===== config.mk =====
export PLATFORM = asap7
export DESIGN_NAME = rl_fifo_1r1w_ctrl
export DESIGN_NICKNAME = d
export VERILOG_FILES = /design/src/rtl/rl_fifo_1r1w_ctrl.sv
export SDC_FILE = /design/constraint.sdc
export NUM_CORES = 1
export LEC_CHECK = 0
export BUFFER_PORTS_ARGS = -buffer_cell BUFx4_ASAP7_75t_R
export CAP_MARGIN = 20
export CORE_ASPECT_RATIO = 0.5
export CORE_MARGIN = 1
export CORE_UTILIZATION = 43
export CORNER = TC
export CTS_BUF_LIST = BUFx2_ASAP7_75t_R
export DETAILED_ROUTE_END_ITERATION = 8
export PLACE_DENSITY = 0.89
export SLEW_MARGIN = 20
export SYNTH_ARGS = -nofsm -noshare
export SYNTH_HDL_FRONTEND = slang
export SYNTH_SLANG_ARGS = --single-unit
export TNS_END_PERCENT = 30

===== constraint.sdc =====
# times in ps, capacitances in fF
create_clock -name clk_i -period 825 [get_ports clk_i]
set_input_delay 165 -clock clk_i [delete_from_list [all_inputs] [get_ports clk_i]]
set_output_delay 165 -clock clk_i [all_outputs]
set_load 2 [all_outputs]

===== src/rtl/rl_fifo_1r1w_ctrl.sv =====
// First-word-fall-through FIFO controller wrapped around an external 1R1W RAM
// with 1-cycle read latency. The RAM's registered dout serves as the head word.
module rl_fifo_1r1w_ctrl #(
  parameter int ABITS      = 4,
  parameter int DBITS      = 32,
  parameter int AFULL_LVL  = 2**ABITS - 2,
  parameter int AEMPTY_LVL = 2
) (
  input  logic                   clk_i,
  input  logic                   rst_ni,
  input  logic                   clr_i,
  input  logic                   push_i,
  input  logic [DBITS-1:0]       d_i,
  input  logic                   pop_i,
  output logic [DBITS-1:0]       q_o,
  output logic                   empty_o,
  output logic                   full_o,
  output logic                   almost_full_o,
  output logic                   almost_empty_o,
  output logic [ABITS:0]         count_o,
  output logic                   overflow_o,
  output logic                   underflow_o,
  output logic [ABITS-1:0]       ram_waddr_o,
  output logic [DBITS-1:0]       ram_din_o,
  output logic                   ram_we_o,
  output logic [(DBITS+7)/8-1:0] ram_be_o,
  output logic [ABITS-1:0]       ram_raddr_o,
  output logic                   ram_re_o,
  input  logic [DBITS-1:0]       ram_dout_i
);

  localparam int DEPTH = 2**ABITS;

  logic [ABITS-1:0] wptr;
  logic [ABITS-1:0] rptr;
  logic [ABITS:0]   ram_occ;
  logic             head_vld;
  logic             overflow_q;
  logic             underflow_q;
  logic             pop_ok;
  logic             push_ok;
  logic             read_en;

  // NOTE: every signal driven here gets a default at the top so no path can
  // leave it unassigned and infer a latch.
  always_comb begin
    count_o        = ram_occ + {{ABITS{1'b0}}, head_vld};
    full_o         = (count_o == (ABITS+1)'(DEPTH));
    empty_o        = ~head_vld;
    almost_full_o  = (int'(count_o) >= AFULL_LVL);
    almost_empty_o = (int'(count_o) <= AEMPTY_LVL);
    pop_ok         = pop_i & head_vld & ~clr_i;
    push_ok        = push_i & ~clr_i & (~full_o | pop_ok);
    // ram_occ excludes this cycle's push, so a read never targets the slot being written.
    read_en        = ~clr_i & (ram_occ != '0) & (~head_vld | pop_ok);
  end

  assign q_o         = ram_dout_i;
  assign ram_din_o   = d_i;
  assign ram_we_o    = push_ok;
  assign ram_waddr_o = wptr;
  assign ram_re_o    = read_en;
  assign ram_raddr_o = rptr;
  assign ram_be_o    = '1;
  assign overflow_o  = overflow_q;
  assign underflow_o = underflow_q;

  // NOTE: sequential state uses non-blocking assignments so every register
  // samples the pre-edge values, independent of statement order.
  always_ff @(posedge clk_i or negedge rst_ni) begin
    if (!rst_ni) begin
      wptr        <= '0;
      rptr        <= '0;
      ram_occ     <= '0;
      head_vld    <= 1'b0;
      overflow_q  <= 1'b0;
      underflow_q <= 1'b0;
    end else if (clr_i) begin
      wptr        <= '0;
      rptr        <= '0;
      ram_occ     <= '0;
      head_vld    <= 1'b0;
      overflow_q  <= 1'b0;
      underflow_q <= 1'b0;
    end else begin
      if (push_ok) wptr <= wptr + ABITS'(1);
      if (read_en) rptr <= rptr + ABITS'(1);
      ram_occ <= ram_occ + (ABITS+1)'(push_ok) - (ABITS+1)'(read_en);
      if (read_en)     head_vld <= 1'b1;
      else if (pop_ok) head_vld <= 1'b0;
      overflow_q  <= push_i & ~push_ok;
      underflow_q <= pop_i & ~head_vld;
    end
  end

endmodule


===== asap7_excerpts/config.mk =====
# From asap7/config.mk (excerpt)
# A value set with ?= is a default, which the design's own settings replace.
export DONT_USE_CELLS          = *x1p*_ASAP7* *xp*_ASAP7*
export DONT_USE_CELLS          += SDF* ICG*
export IO_PLACER_H             ?= M4
export IO_PLACER_V             ?= M5
export MIN_ROUTING_LAYER       ?= M2
export MIN_CLK_ROUTING_LAYER   ?= M4
export MAX_ROUTING_LAYER       ?= M7

===== asap7_excerpts/tech.lef =====
# From asap7/lef/asap7_tech_1x_201209.lef (excerpt)
LAYER M2
  TYPE ROUTING ;
  DIRECTION HORIZONTAL ;
  WIDTH 0.018 ;
  PITCH 0.045 0.036 ;
END M2
LAYER M3
  TYPE ROUTING ;
  DIRECTION VERTICAL ;
  PITCH 0.036 ;
  WIDTH 0.018 ;
END M3
LAYER M4
  TYPE ROUTING ;
  DIRECTION HORIZONTAL ;
  PITCH 0.048 ;
  WIDTH 0.024 ;
END M4
LAYER M5
  TYPE ROUTING ;
  DIRECTION VERTICAL ;
  PITCH 0.048 ;
  WIDTH 0.024 ;
END M5
LAYER M6
  TYPE ROUTING ;
  DIRECTION HORIZONTAL ;
  PITCH 0.064 ;
  WIDTH 0.032 ;
END M6
LAYER M7
  TYPE ROUTING ;
  DIRECTION VERTICAL ;
  PITCH 0.064 ;
  WIDTH 0.032 ;
  TYPE ROUTING ;
  DIRECTION VERTICAL ;
END M7
# From asap7/lef/asap7sc7p5t_28_R_1x_220121a.lef (excerpt)
SITE asap7sc7p5t
  CLASS CORE ;
  SIZE 0.054 BY 0.270 ;
END asap7sc7p5t

===== asap7_excerpts/setRC.tcl =====
# From asap7/setRC.tcl (excerpt)
# kohm/um and fF/um, for estimates until the routed wires are extracted.
set_layer_rc -layer M2 -resistance 4.62311E-02 -capacitance 1.84542E-01
set_layer_rc -layer M3 -resistance 3.63251E-02 -capacitance 1.53955E-01
set_layer_rc -layer M4 -resistance 2.03083E-02 -capacitance 1.89434E-01
set_layer_rc -layer M5 -resistance 1.93005E-02 -capacitance 1.71593E-01
set_layer_rc -layer M6 -resistance 1.18619E-02 -capacitance 1.76146E-01
set_layer_rc -layer M7 -resistance 1.25311E-02 -capacitance 1.47030E-01
set_wire_rc -signal -resistance 3.23151E-02 -capacitance 1.73323E-01
set_wire_rc -clock -resistance 5.13971E-02 -capacitance 1.44549E-01

===== asap7_excerpts/cells.lib =====
/* An excerpt, not the whole library; the values are those that the flow read. It holds, for a
   selection of cell families, the type with the most total area after synthesis (run 1). Some cells
   of the worst setup path after synthesis (run 1) are included. Delay tables are given for some
   arcs of that path, cut to the rows and columns near its slews and loads. Of an arc's conditions,
   only those that set its delay on the path are kept. Further tables are examples, with their first
   few index points only. Units and nominal conditions, the same in each file, are given once. Other
   cells, attributes and tables are omitted. */
/* asap7/lib/NLDM/asap7sc7p5t_AO_RVT_TT_nldm_211120.lib.gz */
library (asap7sc7p5t_AO_RVT_TT_nldm_211120) {
  delay_model : table_lookup;
  capacitive_load_unit (1,ff);
  leakage_power_unit : "1pW";
  time_unit : "1ps";
  voltage_unit : "1V";
  input_threshold_pct_fall : 50;
  input_threshold_pct_rise : 50;
  nom_temperature : 25;
  nom_voltage : 0.7;
  output_threshold_pct_fall : 50;
  output_threshold_pct_rise : 50;
  slew_lower_threshold_pct_fall : 10;
  slew_lower_threshold_pct_rise : 10;
  slew_upper_threshold_pct_fall : 90;
  slew_upper_threshold_pct_rise : 90;
  operating_conditions (PVT_0P7V_25C) {
    process : 1;
    temperature : 25;
    voltage : 0.7;
  }
  lu_table_template (delay_template_7x7_x1) {
    variable_1 : input_net_transition;
    variable_2 : total_output_net_capacitance;
  }
  cell (AOI21x1_ASAP7_75t_R) {
    area : 0.11664;
    pin (Y) {
      direction : output;
      function : "(!A1 * !B) + (!A2 * !B)";
      timing () {
        related_pin : "B";
        timing_sense : negative_unate;
        timing_type : combinational;
        when : "(A1 * !A2)";
        cell_fall (delay_template_7x7_x1) {
          index_1 ("20, 40");
          index_2 ("5.76, 11.52");
          values ( \
            "24.5138, 38.6495", \
            "31.7754, 45.9512" \
          );
        }
      }
    }
    pin (A1) {
      direction : input;
      capacitance : 1.11252;
      rise_capacitance : 1.09883;
      fall_capacitance : 1.11252;
    }
    pin (A2) {
      direction : input;
      capacitance : 0.963289;
      rise_capacitance : 0.963289;
      fall_capacitance : 0.962465;
    }
    pin (B) {
      direction : input;
      capacitance : 1.13437;
      rise_capacitance : 1.13437;
      fall_capacitance : 1.1324;
    }
  }
}
/* asap7/lib/NLDM/asap7sc7p5t_INVBUF_RVT_TT_nldm_220122.lib.gz */
library (asap7sc7p5t_INVBUF_RVT_TT_nldm_211120) {
  lu_table_template (delay_template_7x7_x1) {
    variable_1 : input_net_transition;
    variable_2 : total_output_net_capacitance;
  }
  cell (BUFx2_ASAP7_75t_R) {
    area : 0.0729;
    leakage_power () {
      value : 136.426;
    }
    pin (Y) {
      direction : output;
      function : "A";
    }
    pin (A) {
      direction : input;
      capacitance : 0.534279;
      rise_capacitance : 0.534279;
      fall_capacitance : 0.53423;
    }
  }
  cell (INVx1_ASAP7_75t_R) {
    area : 0.04374;
    pin (Y) {
      direction : output;
      function : "!A";
      timing () {
        related_pin : "A";
        timing_sense : negative_unate;
        timing_type : combinational;
        cell_rise (delay_template_7x7_x1) {
          index_1 ("10, 20, 40, 80");
          index_2 ("2.88, 5.76");
          values ( \
            "17.3129, 28.738", \
            "21.1646, 32.4575", \
            "28.2361, 39.9619", \
            "38.7407, 54.3196" \
          );
        }
      }
    }
    pin (A) {
      direction : input;
      capacitance : 0.619928;
      rise_capacitance : 0.619928;
      fall_capacitance : 0.619647;
    }
  }
}
/* asap7/lib/NLDM/asap7sc7p5t_SEQ_RVT_TT_nldm_220123.lib */
library (asap7sc7p5t_SEQ_RVT_TT_nldm_220123) {
  power_lut_template (passive_power_template_7x1) {
    variable_1 : input_transition_time;
  }
  cell (DFFASRHQNx1_ASAP7_75t_R) {
    area : 0.37908;
    leakage_power () {
      value : 288.555;
    }
    pin (QN) {
      direction : output;
      function : "IQN";
    }
    pin (CLK) {
      direction : input;
      capacitance : 0.462899;
      rise_capacitance : 0.462899;
      fall_capacitance : 0.461096;
      internal_power () {
        when : "(!D * !RESETN * !SETN * !QN)";
        rise_power (passive_power_template_7x1) {
          index_1 ("5, 10, 20");
          values ( \
            "0.267014, 0.264108, 0.259228" \
          );
        }
      }
    }
    pin (D) {
      direction : input;
      capacitance : 0.561679;
      rise_capacitance : 0.561679;
      fall_capacitance : 0.558755;
    }
    pin (RESETN) {
      direction : input;
      capacitance : 0.73979;
      rise_capacitance : 0.73979;
      fall_capacitance : 0.737324;
    }
    pin (SETN) {
      direction : input;
      capacitance : 1.07945;
      rise_capacitance : 1.07724;
      fall_capacitance : 1.07945;
    }
    ff (IQN,IQNN) {
      clear : "!SETN";
      clocked_on : "CLK";
      next_state : "!D";
      preset : "!RESETN";
    }
  }
}
/* asap7/lib/NLDM/asap7sc7p5t_SIMPLE_RVT_TT_nldm_211120.lib.gz */
library (asap7sc7p5t_SIMPLE_RVT_TT_nldm_211120) {
  lu_table_template (delay_template_7x7_x1) {
    variable_1 : input_net_transition;
    variable_2 : total_output_net_capacitance;
  }
  cell (AND2x2_ASAP7_75t_R) {
    area : 0.08748;
    pin (Y) {
      direction : output;
      function : "(A * B)";
      timing () {
        related_pin : "B";
        timing_sense : positive_unate;
        timing_type : combinational;
        cell_rise (delay_template_7x7_x1) {
          index_1 ("5, 10, 20");
          index_2 ("1.44, 2.88, 5.76");
          values ( \
            "19.3874, 22.9997, 29.2926", \
            "21.042, 24.6474, 30.9179", \
            "24.0901, 27.6689, 33.958" \
          );
        }
      }
    }
    pin (A) {
      direction : input;
      capacitance : 0.483326;
      rise_capacitance : 0.483326;
      fall_capacitance : 0.470103;
    }
    pin (B) {
      direction : input;
      capacitance : 0.526322;
      rise_capacitance : 0.526025;
      fall_capacitance : 0.526322;
    }
  }
  cell (FAx1_ASAP7_75t_R) {
    area : 0.20412;
    pin (CON) {
      direction : output;
      function : "(!A * !B) + (!A * !CI) + (!B * !CI)";
      timing () {
        related_pin : "CI";
        timing_sense : negative_unate;
        timing_type : combinational;
        when : "(!A * B)";
        cell_rise (delay_template_7x7_x1) {
          index_1 ("5, 10, 20");
          index_2 ("1.44, 2.88");
          values ( \
            "24.3588, 35.7799", \
            "25.8776, 37.3081", \
            "28.9828, 40.3977" \
          );
        }
      }
    }
    pin (SN) {
      direction : output;
      function : "(A * B * !CI) + (A * !B * CI) + (!A * B * CI) + (!A * !B * !CI)";
    }
    pin (A) {
      direction : input;
      capacitance : 1.82696;
      rise_capacitance : 1.82329;
      fall_capacitance : 1.82696;
    }
    pin (B) {
      direction : input;
      capacitance : 1.99671;
      rise_capacitance : 1.99586;
      fall_capacitance : 1.99671;
    }
    pin (CI) {
      direction : input;
      capacitance : 1.49446;
      rise_capacitance : 1.4923;
      fall_capacitance : 1.49446;
    }
  }
  cell (XNOR2x2_ASAP7_75t_R) {
    area : 0.16038;
    leakage_power () {
      value : 236.537;
    }
    pin (Y) {
      direction : output;
      function : "(A * B) + (!A * !B)";
      timing () {
        related_pin : "B";
        timing_sense : negative_unate;
        timing_type : combinational;
        when : "!A";
        cell_rise (delay_template_7x7_x1) {
          index_1 ("10, 20");
          index_2 ("1.44, 2.88, 5.76");
          values ( \
            "29.7374, 33.0178, 39.0257", \
            "32.7222, 36.0274, 42.0367" \
          );
        }
      }
    }
    pin (A) {
      direction : input;
      capacitance : 0.972655;
      rise_capacitance : 0.968393;
      fall_capacitance : 0.972655;
    }
    pin (B) {
      direction : input;
      capacitance : 0.940348;
      rise_capacitance : 0.940348;
      fall_capacitance : 0.83577;
    }
  }
}

Cells and area after synthesis (run 1), for the excerpt's cell types
{"lib_cell": "DFFASRHQNx1", "n": 16, "total_area_um2": 6.065}
{"lib_cell": "BUFx2", "n": 71, "total_area_um2": 5.176}
{"lib_cell": "XNOR2x2", "n": 7, "total_area_um2": 1.123}
{"lib_cell": "INVx1", "n": 21, "total_area_um2": 0.919}
{"lib_cell": "AND2x2", "n": 8, "total_area_um2": 0.700}
{"lib_cell": "AOI21x1", "n": 4, "total_area_um2": 0.467}
{"lib_cell": "FAx1", "n": 1, "total_area_um2": 0.204}
{"lib_cell": "types not in the excerpt (26)", "n": 64, "total_area_um2": 6.721}
{"lib_cell": "total", "n": 192, "total_area_um2": 21.374}

Worst setup path after synthesis (run 1), arc by arc
OpenSTA, ideal clock, no wires.
{"block": "synth_launch", "kind": "input -> register", "port_arrival_ps": 165.0}
{"lib_cell": "BUFx2", "arc": "A -> Y", "edge_in_out": "fall -> fall", "input_slew_ps": 0.0, "output_load_fF": 5.66, "cell_delay_ps": 24.9}
{"lib_cell": "INVx1", "arc": "A -> Y", "edge_in_out": "fall -> rise", "input_slew_ps": 23.3, "output_load_fF": 4.75, "cell_delay_ps": 29.7}
{"lib_cell": "AND3x1", "arc": "C -> Y", "edge_in_out": "rise -> rise", "input_slew_ps": 45.3, "output_load_fF": 1.70, "cell_delay_ps": 34.5}
{"lib_cell": "AOI21x1", "arc": "B -> Y", "edge_in_out": "rise -> fall", "input_slew_ps": 21.6, "output_load_fF": 5.86, "cell_delay_ps": 25.3}
{"lib_cell": "OR3x2", "arc": "B -> Y", "edge_in_out": "fall -> fall", "input_slew_ps": 42.0, "output_load_fF": 2.03, "cell_delay_ps": 44.8}
{"lib_cell": "FAx1", "arc": "CI -> CON", "edge_in_out": "fall -> rise", "input_slew_ps": 16.8, "output_load_fF": 2.18, "cell_delay_ps": 33.8}
{"lib_cell": "XNOR2x2", "arc": "A -> Y", "edge_in_out": "rise -> fall", "input_slew_ps": 58.9, "output_load_fF": 0.84, "cell_delay_ps": 44.8}
{"lib_cell": "XNOR2x2", "arc": "B -> Y", "edge_in_out": "fall -> rise", "input_slew_ps": 10.4, "output_load_fF": 0.53, "cell_delay_ps": 27.8}
{"lib_cell": "AND2x2", "arc": "B -> Y", "edge_in_out": "rise -> rise", "input_slew_ps": 9.1, "output_load_fF": 0.56, "cell_delay_ps": 18.5}
{"block": "synth_capture", "t_arrival_ps": 449.2, "required_ps": 806.2, "path_slack_ps": 357.1}

==> results of run 1 <==
final timing paths:
check                                 end           start  depth (start not counted)
setup / recovery                 ram_we_o           clr_i                          6
hold / removal             ram_waddr_o[2]  ram_waddr_o[2]                          1
setup reg to reg               ram_occ[2]      ram_occ[0]                          8
hold reg to reg            ram_waddr_o[2]  ram_waddr_o[2]                          1
max in group asynchronous      ram_occ[3]          rst_ni                          1
min in group asynchronous  ram_waddr_o[3]          rst_ni                          1
logic make-up (layout without fill, tap and decap cells):
kind of cell,after synthesis,count (layout),synth area share (%)
and+or+nand+nor,51,51,22.92
other,1,20,0.2046
buffers and inverters,96,50,30.56
DFF,16,16,28.38
adders and majority gates,1,1,0.9550
xor gates and xnor gates,8,8,6.003
AOI/OAI and AO/OA,19,19,10.98
placed cells by master (no fill, tap or decap), types with 2 or more instances in the layout:
master / Yosys / routed
OR3x1_ASAP7_75t_R: 5 / 5
OA21x2_ASAP7_75t_R: 2 / 2
AOI21x1_ASAP7_75t_R: 4 / 4
AO21x1_ASAP7_75t_R: 4 / 4
AND3x1_ASAP7_75t_R: 8 / 8
BUFx4_ASAP7_75t_R: 0 / 25
DFFASRHQNx1_ASAP7_75t_R: 16 / 16
AND4x1_ASAP7_75t_R: 2 / 2
TIEHIx1_ASAP7_75t_R: 1 / 20
NOR2x1_ASAP7_75t_R: 4 / 4
AND2x2_ASAP7_75t_R: 8 / 8
AND4x2_ASAP7_75t_R: 2 / 2
XNOR2x2_ASAP7_75t_R: 7 / 7
OR4x1_ASAP7_75t_R: 5 / 5
OR5x1_ASAP7_75t_R: 2 / 2
OR4x2_ASAP7_75t_R: 2 / 2
INVx1_ASAP7_75t_R: 21 / 21
NAND2x1_ASAP7_75t_R: 4 / 4
OR2x2_ASAP7_75t_R: 3 / 3
OAI21x1_ASAP7_75t_R: 5 / 5
BUFx2_ASAP7_75t_R: 71 / 3
AND5x1_ASAP7_75t_R: 3 / 3
cells in the mapped netlist:
| cell | count | area, um2 |
|---|---|---|
| INVx1_ASAP7_75t_R | 21 | 0.9185 |
| AND3x1_ASAP7_75t_R | 8 | 0.6998 |
| AO21x1_ASAP7_75t_R | 4 | 0.3499 |
| BUFx3_ASAP7_75t_R | 1 | 0.08748 |
| OA21x2_ASAP7_75t_R | 2 | 0.2041 |
| DFFASRHQNx1_ASAP7_75t_R | 16 | 6.065 |
| XNOR2x2_ASAP7_75t_R | 7 | 1.123 |
| AND2x2_ASAP7_75t_R | 8 | 0.6998 |
| AOI21x1_ASAP7_75t_R | 4 | 0.4666 |
| BUFx2_ASAP7_75t_R | 71 | 5.176 |
| OR3x1_ASAP7_75t_R | 5 | 0.4374 |
| XOR2x2_ASAP7_75t_R | 1 | 0.1604 |
| OA211x2_ASAP7_75t_R | 1 | 0.1166 |
| NOR2x1_ASAP7_75t_R | 4 | 0.3499 |
| TIEHIx1_ASAP7_75t_R | 1 | 0.04374 |
| AND4x2_ASAP7_75t_R | 2 | 0.2333 |
| OR4x2_ASAP7_75t_R | 2 | 0.2333 |
| AOI211x1_ASAP7_75t_R | 1 | 0.1750 |
| FAx1_ASAP7_75t_R | 1 | 0.2041 |
| OR4x1_ASAP7_75t_R | 5 | 0.5103 |
| BUFx6f_ASAP7_75t_R | 2 | 0.2916 |
| AND5x1_ASAP7_75t_R | 3 | 0.3499 |
| AO31x2_ASAP7_75t_R | 1 | 0.2333 |
| OAI21x1_ASAP7_75t_R | 5 | 0.5832 |
| INVx2_ASAP7_75t_R | 1 | 0.05832 |
| OR2x2_ASAP7_75t_R | 3 | 0.2624 |
| NAND2x1_ASAP7_75t_R | 4 | 0.3499 |
| OR5x2_ASAP7_75t_R | 1 | 0.1312 |
| OR3x2_ASAP7_75t_R | 1 | 0.1021 |
| OR5x1_ASAP7_75t_R | 2 | 0.2333 |
| OA31x2_ASAP7_75t_R | 1 | 0.2187 |
| AND3x2_ASAP7_75t_R | 1 | 0.1021 |
| AND4x1_ASAP7_75t_R | 2 | 0.2041 |
layer usage:
layer | global-route usage (%) | vias to the layer above | wire length (um)
M1 | - | 481 | -
M2 | 9.683 | 700 | 107
M3 | 10.73 | 119 | 182
M4 | 4.326 | 135 | 72
M5 | 5.374 | 10 | 60
M6 | 0.5102 | 2 | 3
M7 | 0.2886 | - | 2
area by class of cell:
cell class              instances  area (um2)
fillers                       225       27.82
multi-input cells              79       8.733
flip-flops and latches         16       6.065
repair buffers                 25       2.552
well taps                      36       1.050
inverters                      22      0.9769
tie cells                      20      0.8748
clock buffers                   3      0.2187
sequential cells by signal, indices dropped and copies added (netlist names):
| name | count |
|---|---|
| ram_occ | 5 |
| ram_raddr_o | 4 |
| ram_waddr_o | 4 |
| head_vld | 1 |
| overflow_o | 1 |
| underflow_o | 1 |
worst max-delay path: stages:
cell and delay, ps:
BUFx4_ASAP7_75t_R 28, INVx1_ASAP7_75t_R 55, AND3x1_ASAP7_75t_R 42, AO21x1_ASAP7_75t_R 24, AND2x2_ASAP7_75t_R 24, BUFx4_ASAP7_75t_R 25
power groups by stage:
stage                     registers [mW]  logic (mW)  clock network [mW]
final                             0.0322      0.0720              0.0103
after global placement            0.0322      0.0705                   0
after detailed placement          0.0324      0.0718                   0
after CTS                         0.0319      0.0720              0.0106
after global routing              0.0324      0.0747              0.0113
after floorplan                   0.0269      0.0685                   0
==> load_flow_metrics.sql, run 1 <==
INSERT INTO impl_metrics (metric_group, metric, value, unit) VALUES
('outcome', 'outcome', 'complete, no violations', ''),
('synthesis', 'synth-seq-cells', '16', ''),
('placement', 'placedInstanceArea', '20.25', 'um2'),
('global_routing', 'grt_pass1_wl', '665', 'um'),
('drt', 'via_count', '1447', ''),
('floorplan', 'core.rowCount', '18', ''),
('timing', 'tightestPinTransition', '114.0', 'ps'),
('power_and_ir_drop', 'part_of_the_total_power_dissipated_in_sequential_elements', '28.1', '%'),
('placement', 'numPlacedInstances', '198', ''),
('drt', 'detail_route.first_pass.iterations', '4', ''),
('worst_setup_path', 'critical_path_class', 'primary input to output port', ''),
('power_and_ir_drop', 'switchingPower', '0.04944', 'mW'),
('worst_setup_path', 'timing.critical_path.to_type', 'output port', ''),
('power_and_ir_drop', 'intPower', '0.06506', 'mW'),
('clock_network', 'ctsHtreeMaxLevel', '1', ''),
('cells_and_area', 'finish.cell_count_without_fillers', '201', ''),
('power_and_ir_drop', 'p_clk_share', '9.0', '%'),
('worst_setup_path', 'critPathLaunchType', 'primary input', ''),
('timing', 'max_slew_margin', '64.37', '%'),
('power_and_ir_drop', 'static-leakage-power', '16.00', 'nW'),
('global_routing', 'grt-ovfl-total', '0', ''),
('synthesis', 'syn_area', '21.37', 'um2'),
('cells_and_area', 'finalNetCount', '237', ''),
('clock_network', 'tritoncts.num_buffers', '3', ''),
('clock_network', 'setup_fix_bufs_post_cts', '0', ''),
('cells_and_area', 'n_antenna_cell', '0', ''),
('clock_network', 'clock_path_buffers', '2', ''),
('placement', 'input_output_buffers', '25', ''),
('placement', 'pre_cts_slack', '295.6', 'ps'),
('floorplan', 'floorplan.die.width', '11.97', 'um'),
('drt', 'drt-initial-drc-count', '15', ''),
('clock_network', 'tritoncts_num_sinks', '16', ''),
('synthesis', 'syn_area_per_cell', '0.1113', 'um2'),
('drt', 'routed_wire_length_per_instance', '2.129', 'um'),
('power_and_ir_drop', 'ir_drop', '1420', 'uV'),
('floorplan', 'core-area', '48.29', 'um2'),
('timing', 'max_freq', '1882', 'MHz'),
('clock_network', 'cts.reportedPaths.clkPinSlew', '26', 'ps'),
('timing', 'finalWorstPathRequiredPeriod', '531.3', 'ps'),
('hold_path', 'hold_class', 'flip-flop to flip-flop', ''),
('clock_network', 'cts_tree', 'built', ''),
('placement', 'place_congestion', '0.5917', ''),
('timing', 'timing.final.ws_setup', '293.7', 'ps'),
('global_routing', 'grt_start_max_net_pins', '17', ''),
('timing', 'grt_setup_unrepaired', 'false', ''),
('clock_network', 'clock_latency', '43', 'ps'),
('timing', 'min_period_over_period', '64.40', '%'),
('flow_run', 'count_of_max_cap_constraint_violations', '0', ''),
('cells_and_area', 'final_layout_size_suffix_gt1_share', '36.36', '%'),
('worst_setup_path', 'worst-r2r-setup-slack', '417', 'ps'),
('floorplan', 'io_pins', '158', ''),
('global_routing', 'first_global_vias', '1304', ''),
('drt', 'route.antenna.remaining_nets', '0', ''),
('power_and_ir_drop', 'sw_frac_of_total', '43.17', '%'),
('drt', 'via_per_inst', '7.199', ''),
('timing', 'finalHoldWorstSlack', '62.18', 'ps'),
('power_and_ir_drop', 'pwr_density_cell', '5594', 'nW/um2'),
('timing', 'drv_slew', '0', ''),
('power_and_ir_drop', 'final_power', '0.1145', 'mW'),
('drt', 'wirelength', '428', 'um'),
('synthesis', 'synth.yosys.seq_area_share', '28.38', '%'),
('floorplan', 'die_h', '6.985', 'um'),
('clock_network', 'cts_hold_repair.buffers', '0', ''),
('placement', 'detailedPlacementHpwl', '354.8', 'um'),
('worst_setup_path', 'critical_path_required', '660', 'ps'),
('floorplan', 'start_util', '44.26', '%'),
('power_and_ir_drop', 'pwr-share-comb', '62.9', '%'),
('drt', 'drc_errors', '0', ''),
('clock_network', 'clock-root-buffer', 'BUFx2_ASAP7_75t_R', ''),
('cells_and_area', 'area.growth.synth_to_final', '-4.228', '%'),
('worst_setup_path', 'worst-path-max-fanout', '16', ''),
('synthesis', 'yosys_warnings', '1', ''),
('synthesis', 'post_synth_inst_count', '192', ''),
('timing', 'final_hold_viol_count', '0', ''),
('timing', 'fin_tns_setup', '0', 'ps'),
('cells_and_area', 'utilization', '42.39', '%'),
('global_routing', 'grtUsageTotal', '6.071', '%'),
('synthesis', 'synth.distinct_cells', '33', ''),
('timing', 'clock-skew-final', '3.036', 'ps'),
('floorplan', 'die_area', '83.61', 'um2'),
('worst_setup_path', 'worst-endpoint-arrival', '366', 'ps'),
('clock_network', 'cts_resized', '0', ''),
('timing', 'setup_violations', '0', ''),
('cells_and_area', 'layout.cell_area.non_filler', '20.47', 'um2');
(Power assumes the default switching activity.)
==> inputs of run 2 (changes only) <==
--- a/config.mk
+++ b/config.mk
@@ -5,15 +5,16 @@
 export SDC_FILE = /design/constraint.sdc
 export NUM_CORES = 1
 export LEC_CHECK = 0
+export ABC_AREA = 1
 export BUFFER_PORTS_ARGS = -buffer_cell BUFx4_ASAP7_75t_R
 export CAP_MARGIN = 20
 export CORE_ASPECT_RATIO = 0.5
 export CORE_MARGIN = 1
-export CORE_UTILIZATION = 43
+export CORE_UTILIZATION = 41
 export CORNER = TC
 export CTS_BUF_LIST = BUFx2_ASAP7_75t_R
 export DETAILED_ROUTE_END_ITERATION = 8
-export PLACE_DENSITY = 0.89
+export PLACE_DENSITY = 0.83
 export SLEW_MARGIN = 20
 export SYNTH_ARGS = -nofsm -noshare
 export SYNTH_HDL_FRONTEND = slang
==> constraint.sdc (replaced) <==
# times in ps, capacitances in fF
create_clock -name clk_i -period 550 [get_ports clk_i]
set_input_delay 110 -clock clk_i [delete_from_list [all_inputs] [get_ports clk_i]]
set_output_delay 110 -clock clk_i [all_outputs]
set_load 2 [all_outputs]
==> load_flow_metrics.sql, run 2 <==
INSERT INTO impl_metrics (metric_group, metric, value, unit) VALUES
('cells_and_area', 'finish.cell_count_without_fillers', '218', ''),
('drt', 'via_per_inst', '6.298', ''),
('clock_network', 'clock_latency', '45', 'ps'),
('floorplan', 'core.rowCount', '19', ''),
('synthesis', 'yosys_warnings', '1', ''),
('outcome', 'outcome', 'complete, no violations', ''),
('timing', 'drv_slew', '0', ''),
('drt', 'routed_wire_length_per_instance', '1.913', 'um'),
('power_and_ir_drop', 'final_power', '0.2014', 'mW'),
('cells_and_area', 'n_fill_cell', '256', ''),
('cells_and_area', 'largest_register_ff_count', '5', ''),
('placement', 'detailedPlacementHpwl', '359.6', 'um'),
('worst_setup_path', 'regToRegStartpoint', 'head_vld', ''),
('synthesis', 'yosysTopAreaCell', 'DFFASRHQNx1_ASAP7_75t_R', ''),
('cells_and_area', 'finalNetCount', '251', ''),
('synthesis', 'yosys.cell_count.top_type', 'BUFx2_ASAP7_75t_R', ''),
('timing', 'final_hold_viol_count', '0', ''),
('timing', 'setup_violations', '0', ''),
('hold_path', 'hold_class', 'primary input to asynchronous set/reset pin', ''),
('global_routing', 'first_global_vias', '1282', ''),
('placement', 'numPlacedInstances', '214', ''),
('synthesis', 'syn_area', '23.17', 'um2'),
('floorplan', 'start_util', '42.67', '%'),
('worst_setup_path', 'timing.critical_path.max_delay_family', 'flip-flops', ''),
('worst_setup_path', 'worst-r2r-setup-slack', '135', 'ps'),
('cells_and_area', 'largest-register', 'ram_occ', ''),
('synthesis', 'post_synth_inst_count', '206', ''),
('global_routing', 'grt_start_max_net_pins', '17', ''),
('worst_setup_path', 'timing.rr.end', 'ram_occ[4]', ''),
('power_and_ir_drop', 'ir_drop', '2647', 'uV'),
('timing', 'max_freq', '2137', 'MHz'),
('synthesis', 'synth.cells.most_frequent', 'BUFx2_ASAP7_75t_R, INVx1_ASAP7_75t_R, DFFASRHQNx1_ASAP7_75t_R, NOR2x1_ASAP7_75t_R, NAND2x1_ASAP7_75t_R', ''),
('worst_setup_path', 'worst-path-max-fanout', '9', ''),
('floorplan', 'core-area', '54.30', 'um2'),
('worst_setup_path', 'critPathMostFrequentCell', 'NOR2x2_ASAP7_75t_R', ''),
('worst_setup_path', 'max_stage_delay', '112', 'ps'),
('drt', 'drt-initial-drc-count', '24', ''),
('worst_setup_path', 'worstRegToRegCells', '11', ''),
('synthesis', 'leading_cell_types_by_total_area_after_synthesis', 'DFFASRHQNx1_ASAP7_75t_R, BUFx2_ASAP7_75t_R, INVx1_ASAP7_75t_R', ''),
('worst_setup_path', 'critical_path_required', '440', 'ps'),
('clock_network', 'clock_path_buffers', '2', ''),
('global_routing', 'grtUsageTotal', '5.595', '%'),
('floorplan', 'io_pins', '158', ''),
('placement', 'placedInstanceArea', '21.70', 'um2'),
('floorplan', 'die_area', '92.39', 'um2'),
('synthesis', 'synth.yosys.seq_area_share', '26.18', '%'),
('clock_network', 'ctsHtreeMaxLevel', '1', ''),
('worst_setup_path', 'critical_path.n_buffers_inverters', '1', ''),
('cells_and_area', 'area.growth.synth_to_final', '-5.162', '%'),
('worst_setup_path', 'crit_chain', 'NOR2x2 > NAND2x2 > NOR2x2 > OAI21x1 > NOR2x2 > AOI21x1 > BUFx4', ''),
('global_routing', 'grt-ovfl-total', '0', ''),
('worst_setup_path', 'worst-endpoint-arrival', '358', 'ps'),
('worst_setup_path', 'critPathLaunchType', 'flip-flop', ''),
('timing', 'fin_tns_setup', '0', 'ps'),
('cells_and_area', 'layout_common_cells', 'BUFx4_ASAP7_75t_R, INVx1_ASAP7_75t_R, TIEHIx1_ASAP7_75t_R, DFFASRHQNx1_ASAP7_75t_R, NOR2x1_ASAP7_75t_R', ''),
('clock_network', 'cts_hold_repair.buffers', '0', ''),
('drt', 'wirelength', '417', 'um'),
('clock_network', 'clock-root-buffer', 'BUFx2_ASAP7_75t_R', ''),
('timing', 'finalWorstPathRequiredPeriod', '468.0', 'ps'),
('clock_network', 'cts.reportedPaths.clkPinSlew', '29', 'ps'),
('synthesis', 'yosys_most_used_dff', 'DFFASRHQNx1_ASAP7_75t_R', ''),
('placement', 'place_congestion', '0.5723', ''),
('worst_setup_path', 'critical_path_class', 'flip-flop to output port', ''),
('clock_network', 'cts_tree', 'built', ''),
('clock_network', 'tritoncts.num_buffers', '3', ''),
('power_and_ir_drop', 'pwr_density_cell', '9166', 'nW/um2'),
('cells_and_area', 'final_layout_size_suffix_gt1_share', '36.11', '%'),
('synthesis', 'synth-seq-cells', '16', ''),
('power_and_ir_drop', 'static-leakage-power', '15.77', 'nW'),
('clock_network', 'cts_resized', '0', ''),
('timing', 'clock-skew-final', '3.358', 'ps'),
('drt', 'route.antenna.remaining_nets', '0', ''),
('clock_network', 'setup_fix_bufs_post_cts', '0', ''),
('drt', 'drc_errors', '0', ''),
('drt', 'detail_route.first_pass.iterations', '3', ''),
('timing', 'tightestPinTransition', '118.8', 'ps'),
('timing', 'min_period_over_period', '85.10', '%'),
('worst_setup_path', 'timing.critical_path.to_type', 'output port', ''),
('synthesis', 'synth-async-reset-ratio', '100.0', '%'),
('global_routing', 'grt_pass1_wl', '646', 'um'),
('flow_run', 'count_of_max_cap_constraint_violations', '0', ''),
('floorplan', 'floorplan.die.width', '12.63', 'um'),
('synthesis', 'syn_area_per_cell', '0.1125', 'um2'),
('floorplan', 'die_h', '7.315', 'um'),
('worst_setup_path', 'critical-path-slowest-cell', 'DFFASRHQNx1_ASAP7_75t_R', ''),
('timing', 'grt_setup_unrepaired', 'false', ''),
('placement', 'input_output_buffers', '25', ''),
('cells_and_area', 'mostFrequentLayoutCell', 'BUFx4_ASAP7_75t_R', ''),
('clock_network', 'tritoncts_num_sinks', '16', ''),
('timing', 'max_slew_margin', '62.86', '%'),
('synthesis', 'synth_largest_type_area_fraction', '26.18', '%'),
('cells_and_area', 'layout.cell_area.non_filler', '21.97', 'um2'),
('synthesis', 'synth.distinct_cells', '29', ''),
('cells_and_area', 'n_antenna_cell', '0', ''),
('drt', 'via_count', '1373', '');
## run 2: changes by cell type after synthesis, sizes merged, moves of 3 or more
cell,previous run,this run
AOI21,4,8
AND4,4,0
OA21,2,7
XNOR2,7,3
XOR2,1,5
INV,22,26
OAI21,5,8
NAND2,4,12
OR5,3,0
AND5,3,0
OR4,7,0
NOR2,4,16
## run 2: worst max path at each step
stage                     from          to  slack [ps]  cells past startpoint
global route          head_vld    ram_we_o          67                      7
CTS                   head_vld    ram_we_o          79                      7
detailed placement    head_vld    ram_we_o         135                      7
global placement         clr_i    ram_we_o         139                      6
floorplan                clr_i  ram_occ[4]         153                     11
finish              ram_occ[0]    ram_we_o          82                      7
## run 2: per-layer routing
| layer | wire (um) | vias up | track usage, % | share of wire [%] |
|---|---|---|---|---|
| M7 | 3 | - | 0.3418 | 0.72 |
| M6 | 1 | 2 | 0.3281 | 0.24 |
| M5 | 78 | 10 | 6.845 | 19 |
| M4 | 70 | 133 | 4.313 | 17 |
| M3 | 141 | 84 | 8.112 | 34 |
| M2 | 122 | 656 | 9.098 | 29 |
| M1 | - | 488 | - | - |
## run 2: cell type report
class                   instances  area [um2]  area share [%]
well taps                      38       1.108           5.043
multi-input cells              89       9.914           45.12
clock buffers                   3      0.2187          0.9954
clock inverters                 1     0.05832          0.2654
flip-flops and latches         16       6.065           27.60
repair buffers                 25       2.552           11.61
inverters                      26       1.181           5.375
tie cells                      20      0.8748           3.981
## run 2: report_power, final
group | leakage, nW | internal, mW | total, mW | switching (mW)
sequential | 2.45 | 0.0351 | 0.0533 | 0.0182
clock | 0.256 | 0.00611 | 0.0174 | 0.0113
combinational | 13.1 | 0.0649 | 0.131 | 0.0658
## run 2: kinds of logic after synthesis
| family | share of synthesized area (%) |
|---|---|
| AOI/OAI and AO/OA | 13.91 |
| xor gates and xnor gates | 5.538 |
| adders and majority gates | 0.8811 |
| buffers and inverters | 30.84 |
| DFF | 26.18 |
| other | 0.1888 |
| and+or+nand+nor | 22.47 |
## run 2: stage by stage
step / util [%] / hold WS (ps) / setup WS, ps
2_1_floorplan: - / 67.91 / 152.7
5_1_grt: 40.47 / 61.60 / 66.55
3_5_place_dp: 39.96 / 71.53 / 135.0
6_report: 40.47 / 63.49 / 81.96
4_1_cts: 40.47 / 62.49 / 79.39
3_3_place_gp: 39.96 / 70.79 / 138.9
==> inputs of run 3 (changes only) <==
==> constraint.sdc (replaced) <==
# times in ps, capacitances in fF
create_clock -name clk_i -period 450 [get_ports clk_i]
set_input_delay 90 -clock clk_i [delete_from_list [all_inputs] [get_ports clk_i]]
set_output_delay 90 -clock clk_i [all_outputs]
set_load 2 [all_outputs]
==> load_flow_metrics.sql, run 3 (synthesis gave the netlist of run 2 again) <==
INSERT INTO impl_metrics (metric_group, metric, value, unit) VALUES
('timing', 'min_period_over_period', '96.48', '%'),
('global_routing', 'first_global_vias', '1304', ''),
('timing', 'timing.final.ws_setup', '15.82', 'ps'),
('clock_network', 'cts_resized', '0', ''),
('global_routing', 'grtUsageTotal', '5.621', '%'),
('flow_run', 'count_of_max_cap_constraint_violations', '0', ''),
('cells_and_area', 'final_layout_size_suffix_gt1_share', '37.50', '%'),
('clock_network', 'cts_hold_repair.buffers', '0', ''),
('clock_network', 'tritoncts_num_sinks', '16', ''),
('clock_network', 'clock_path_buffers', '2', ''),
('clock_network', 'cts_tree', 'built', ''),
('worst_setup_path', 'critPathLaunchType', 'flip-flop', ''),
('global_routing', 'grt_start_max_net_pins', '17', ''),
('drt', 'm4_wirelength', '75', 'um'),
('clock_network', 'cts.reportedPaths.clkPinSlew', '30', 'ps'),
('worst_setup_path', 'critical_path_class', 'flip-flop to output port', ''),
('placement', 'numPlacedInstances', '218', ''),
('timing', 'final_hold_viol_count', '0', ''),
('drt', 'route.antenna.remaining_nets', '0', ''),
('worst_setup_path', 'critPathMostFrequentCell', 'NOR2x2_ASAP7_75t_R', ''),
('floorplan', 'core-area', '54.30', 'um2'),
('floorplan', 'io_pins', '158', ''),
('global_routing', 'groute.layer.m2.usage', '8.968', '%'),
('floorplan', 'core.rowCount', '19', ''),
('worst_setup_path', 'worst-path-max-fanout', '8', ''),
('drt', 'route.layer.m2.wl', '115', 'um'),
('floorplan', 'floorplan.die.width', '12.63', 'um'),
('timing', 'max_freq', '2303', 'MHz'),
('power_and_ir_drop', 'pwr_density_cell', '11330', 'nW/um2'),
('drt', 'm3_wire_length', '148', 'um'),
('cells_and_area', 'largest_register_ff_count', '5', ''),
('drt', 'wirelength', '422', 'um'),
('worst_setup_path', 'critical_path_required', '360', 'ps'),
('drt', 'detail_route.first_pass.iterations', '2', ''),
('timing', 'drv_slew', '0', ''),
('clock_network', 'tritoncts.num_buffers', '3', ''),
('cells_and_area', 'layout_common_cells', 'BUFx4_ASAP7_75t_R, INVx1_ASAP7_75t_R, TIEHIx1_ASAP7_75t_R, DFFASRHQNx1_ASAP7_75t_R, NOR2x1_ASAP7_75t_R', ''),
('timing', 'setup_violations', '0', ''),
('worst_setup_path', 'max_stage_delay', '102', 'ps'),
('cells_and_area', 'largest-register', 'ram_occ', ''),
('floorplan', 'start_util', '42.67', '%'),
('floorplan', 'die_h', '7.315', 'um'),
('power_and_ir_drop', 'static-leakage-power', '16.29', 'nW'),
('worst_setup_path', 'critical-path-slowest-cell', 'DFFASRHQNx1_ASAP7_75t_R', ''),
('power_and_ir_drop', 'ir_drop', '3197', 'uV'),
('placement', 'pre_cts_slack', '53.59', 'ps'),
('clock_network', 'ctsHtreeMaxLevel', '1', ''),
('timing', 'finalWorstPathRequiredPeriod', '434.2', 'ps'),
('placement', 'input_output_buffers', '25', ''),
('global_routing', 'groute.layer.m3.usage', '8.686', '%'),
('clock_network', 'setup_fix_bufs_post_cts', '0', ''),
('cells_and_area', 'area.growth.synth_to_final', '-3.652', '%'),
('global_routing', 'global_route.peak_usage_layer', 'M2', ''),
('global_routing', 'm4_usage', '4.398', '%'),
('cells_and_area', 'n_antenna_cell', '0', ''),
('cells_and_area', 'finish.cell_count_without_fillers', '222', ''),
('timing', 'max_slew_margin', '69.67', '%'),
('cells_and_area', 'finalNetCount', '255', ''),
('cells_and_area', 'mostFrequentLayoutCell', 'BUFx4_ASAP7_75t_R', ''),
('timing', 'clock-skew-final', '4.326', 'ps'),
('floorplan', 'die_area', '92.39', 'um2'),
('worst_setup_path', 'timing.critical_path.max_delay_family', 'flip-flops', ''),
('placement', 'place_congestion', '0.5975', ''),
('drt', 'drc_errors', '0', ''),
('timing', 'fin_tns_setup', '0', 'ps'),
('clock_network', 'clock_latency', '45', 'ps'),
('placement', 'detailedPlacementHpwl', '370.8', 'um'),
('worst_setup_path', 'timing.critical_path.to_type', 'output port', ''),
('timing', 'grt_setup_unrepaired', 'false', ''),
('worst_setup_path', 'critical_path.n_buffers_inverters', '1', ''),
('timing', 'tightestPinTransition', '97.06', 'ps'),
('outcome', 'outcome', 'complete, no violations', ''),
('clock_network', 'clock-root-buffer', 'BUFx2_ASAP7_75t_R', ''),
('cells_and_area', 'n_fill_cell', '247', ''),
('drt', 'drt-initial-drc-count', '44', ''),
('drt', 'routed_wire_length_per_instance', '1.901', 'um'),
('hold_path', 'hold_class', 'primary input to asynchronous set/reset pin', ''),
('worst_setup_path', 'crit_chain', 'NOR2x2 > NAND2x2 > NOR2x2 > OAI21x1 > NOR2x2 > AOI21x1 > BUFx4', ''),
('drt', 'via_count', '1405', ''),
('drt', 'via_per_inst', '6.329', ''),
('global_routing', 'grt-ovfl-total', '0', ''),
('global_routing', 'grt_pass1_wl', '653', 'um'),
('worst_setup_path', 'worst-endpoint-arrival', '344', 'ps');
==> run 3: changes by cell type in the layout (fill, tap and decap cells not counted), sizes merged <==
cell,delta
BUF,+4
==> run 3: worst register-to-register path: cells and delay by family (launching register included) <==
family                     cells  stage delay [ps]
AOI/OAI and AO/OA              4              104
xor gates and xnor gates       1               33
adders and majority gates      1               28
DFF                            1              102
and+or+nand+nor                5              121
==> run 3: layer usage <==
layer	part of all wire, %	vias to the layer above
M1	-	496
M2	27	666
M3	35	99
M4	18	132
M5	18	10
M6	0.24	2
M7	0.71	-
==> run 3: layout make-up <==
class / count / area [um2] / area share (%)
clock buffers: 3 / 0.2187 / 0.9798
multi-input cells: 89 / 9.914 / 44.42
flip-flops and latches: 16 / 6.065 / 27.17
tie cells: 20 / 0.8748 / 3.919
clock inverters: 1 / 0.05832 / 0.2613
well taps: 38 / 1.108 / 4.964
repair buffers: 29 / 2.901 / 13.00
inverters: 26 / 1.181 / 5.291
==> run 3: path summary, 6_finish.rpt <==
kind / from / endpoint / depth (start not counted) / slack, ps
hold / removal: rst_ni / ram_waddr_o[2] / 1 / 42
setup / recovery: ram_occ[0] / ram_we_o / 7 / 16
min in group clk_i: pop_i / underflow_o / 2 / 68
setup reg to reg: ram_occ[0] / ram_occ[4] / 11 / 50
hold reg to reg: ram_waddr_o[3] / ram_waddr_o[3] / 2 / 71
max in group asynchronous: rst_ni / head_vld / 1 / 388
==> run 3: power by group <==
group / switching, mW / internal, mW
combinational: 0.0893 / 0.0836
clock: 0.0137 / 0.00748
sequential: 0.0160 / 0.0429
==> run 3: per-stage QoR <==
stage / hold WS, ps / instance area, um2 / total power, mW / util [%]
after floorplan: 67.91 / 24.00 / 0.2194 / -
after global placement: 70.50 / 22.05 / 0.2312 / 40.60
after detailed placement: 69.72 / 22.05 / 0.2330 / 40.60
after CTS: 43.27 / 22.32 / 0.2538 / 41.11
after global routing: 42.34 / 22.32 / 0.2627 / 41.11
final: 41.96 / 22.32 / 0.2530 / 41.11
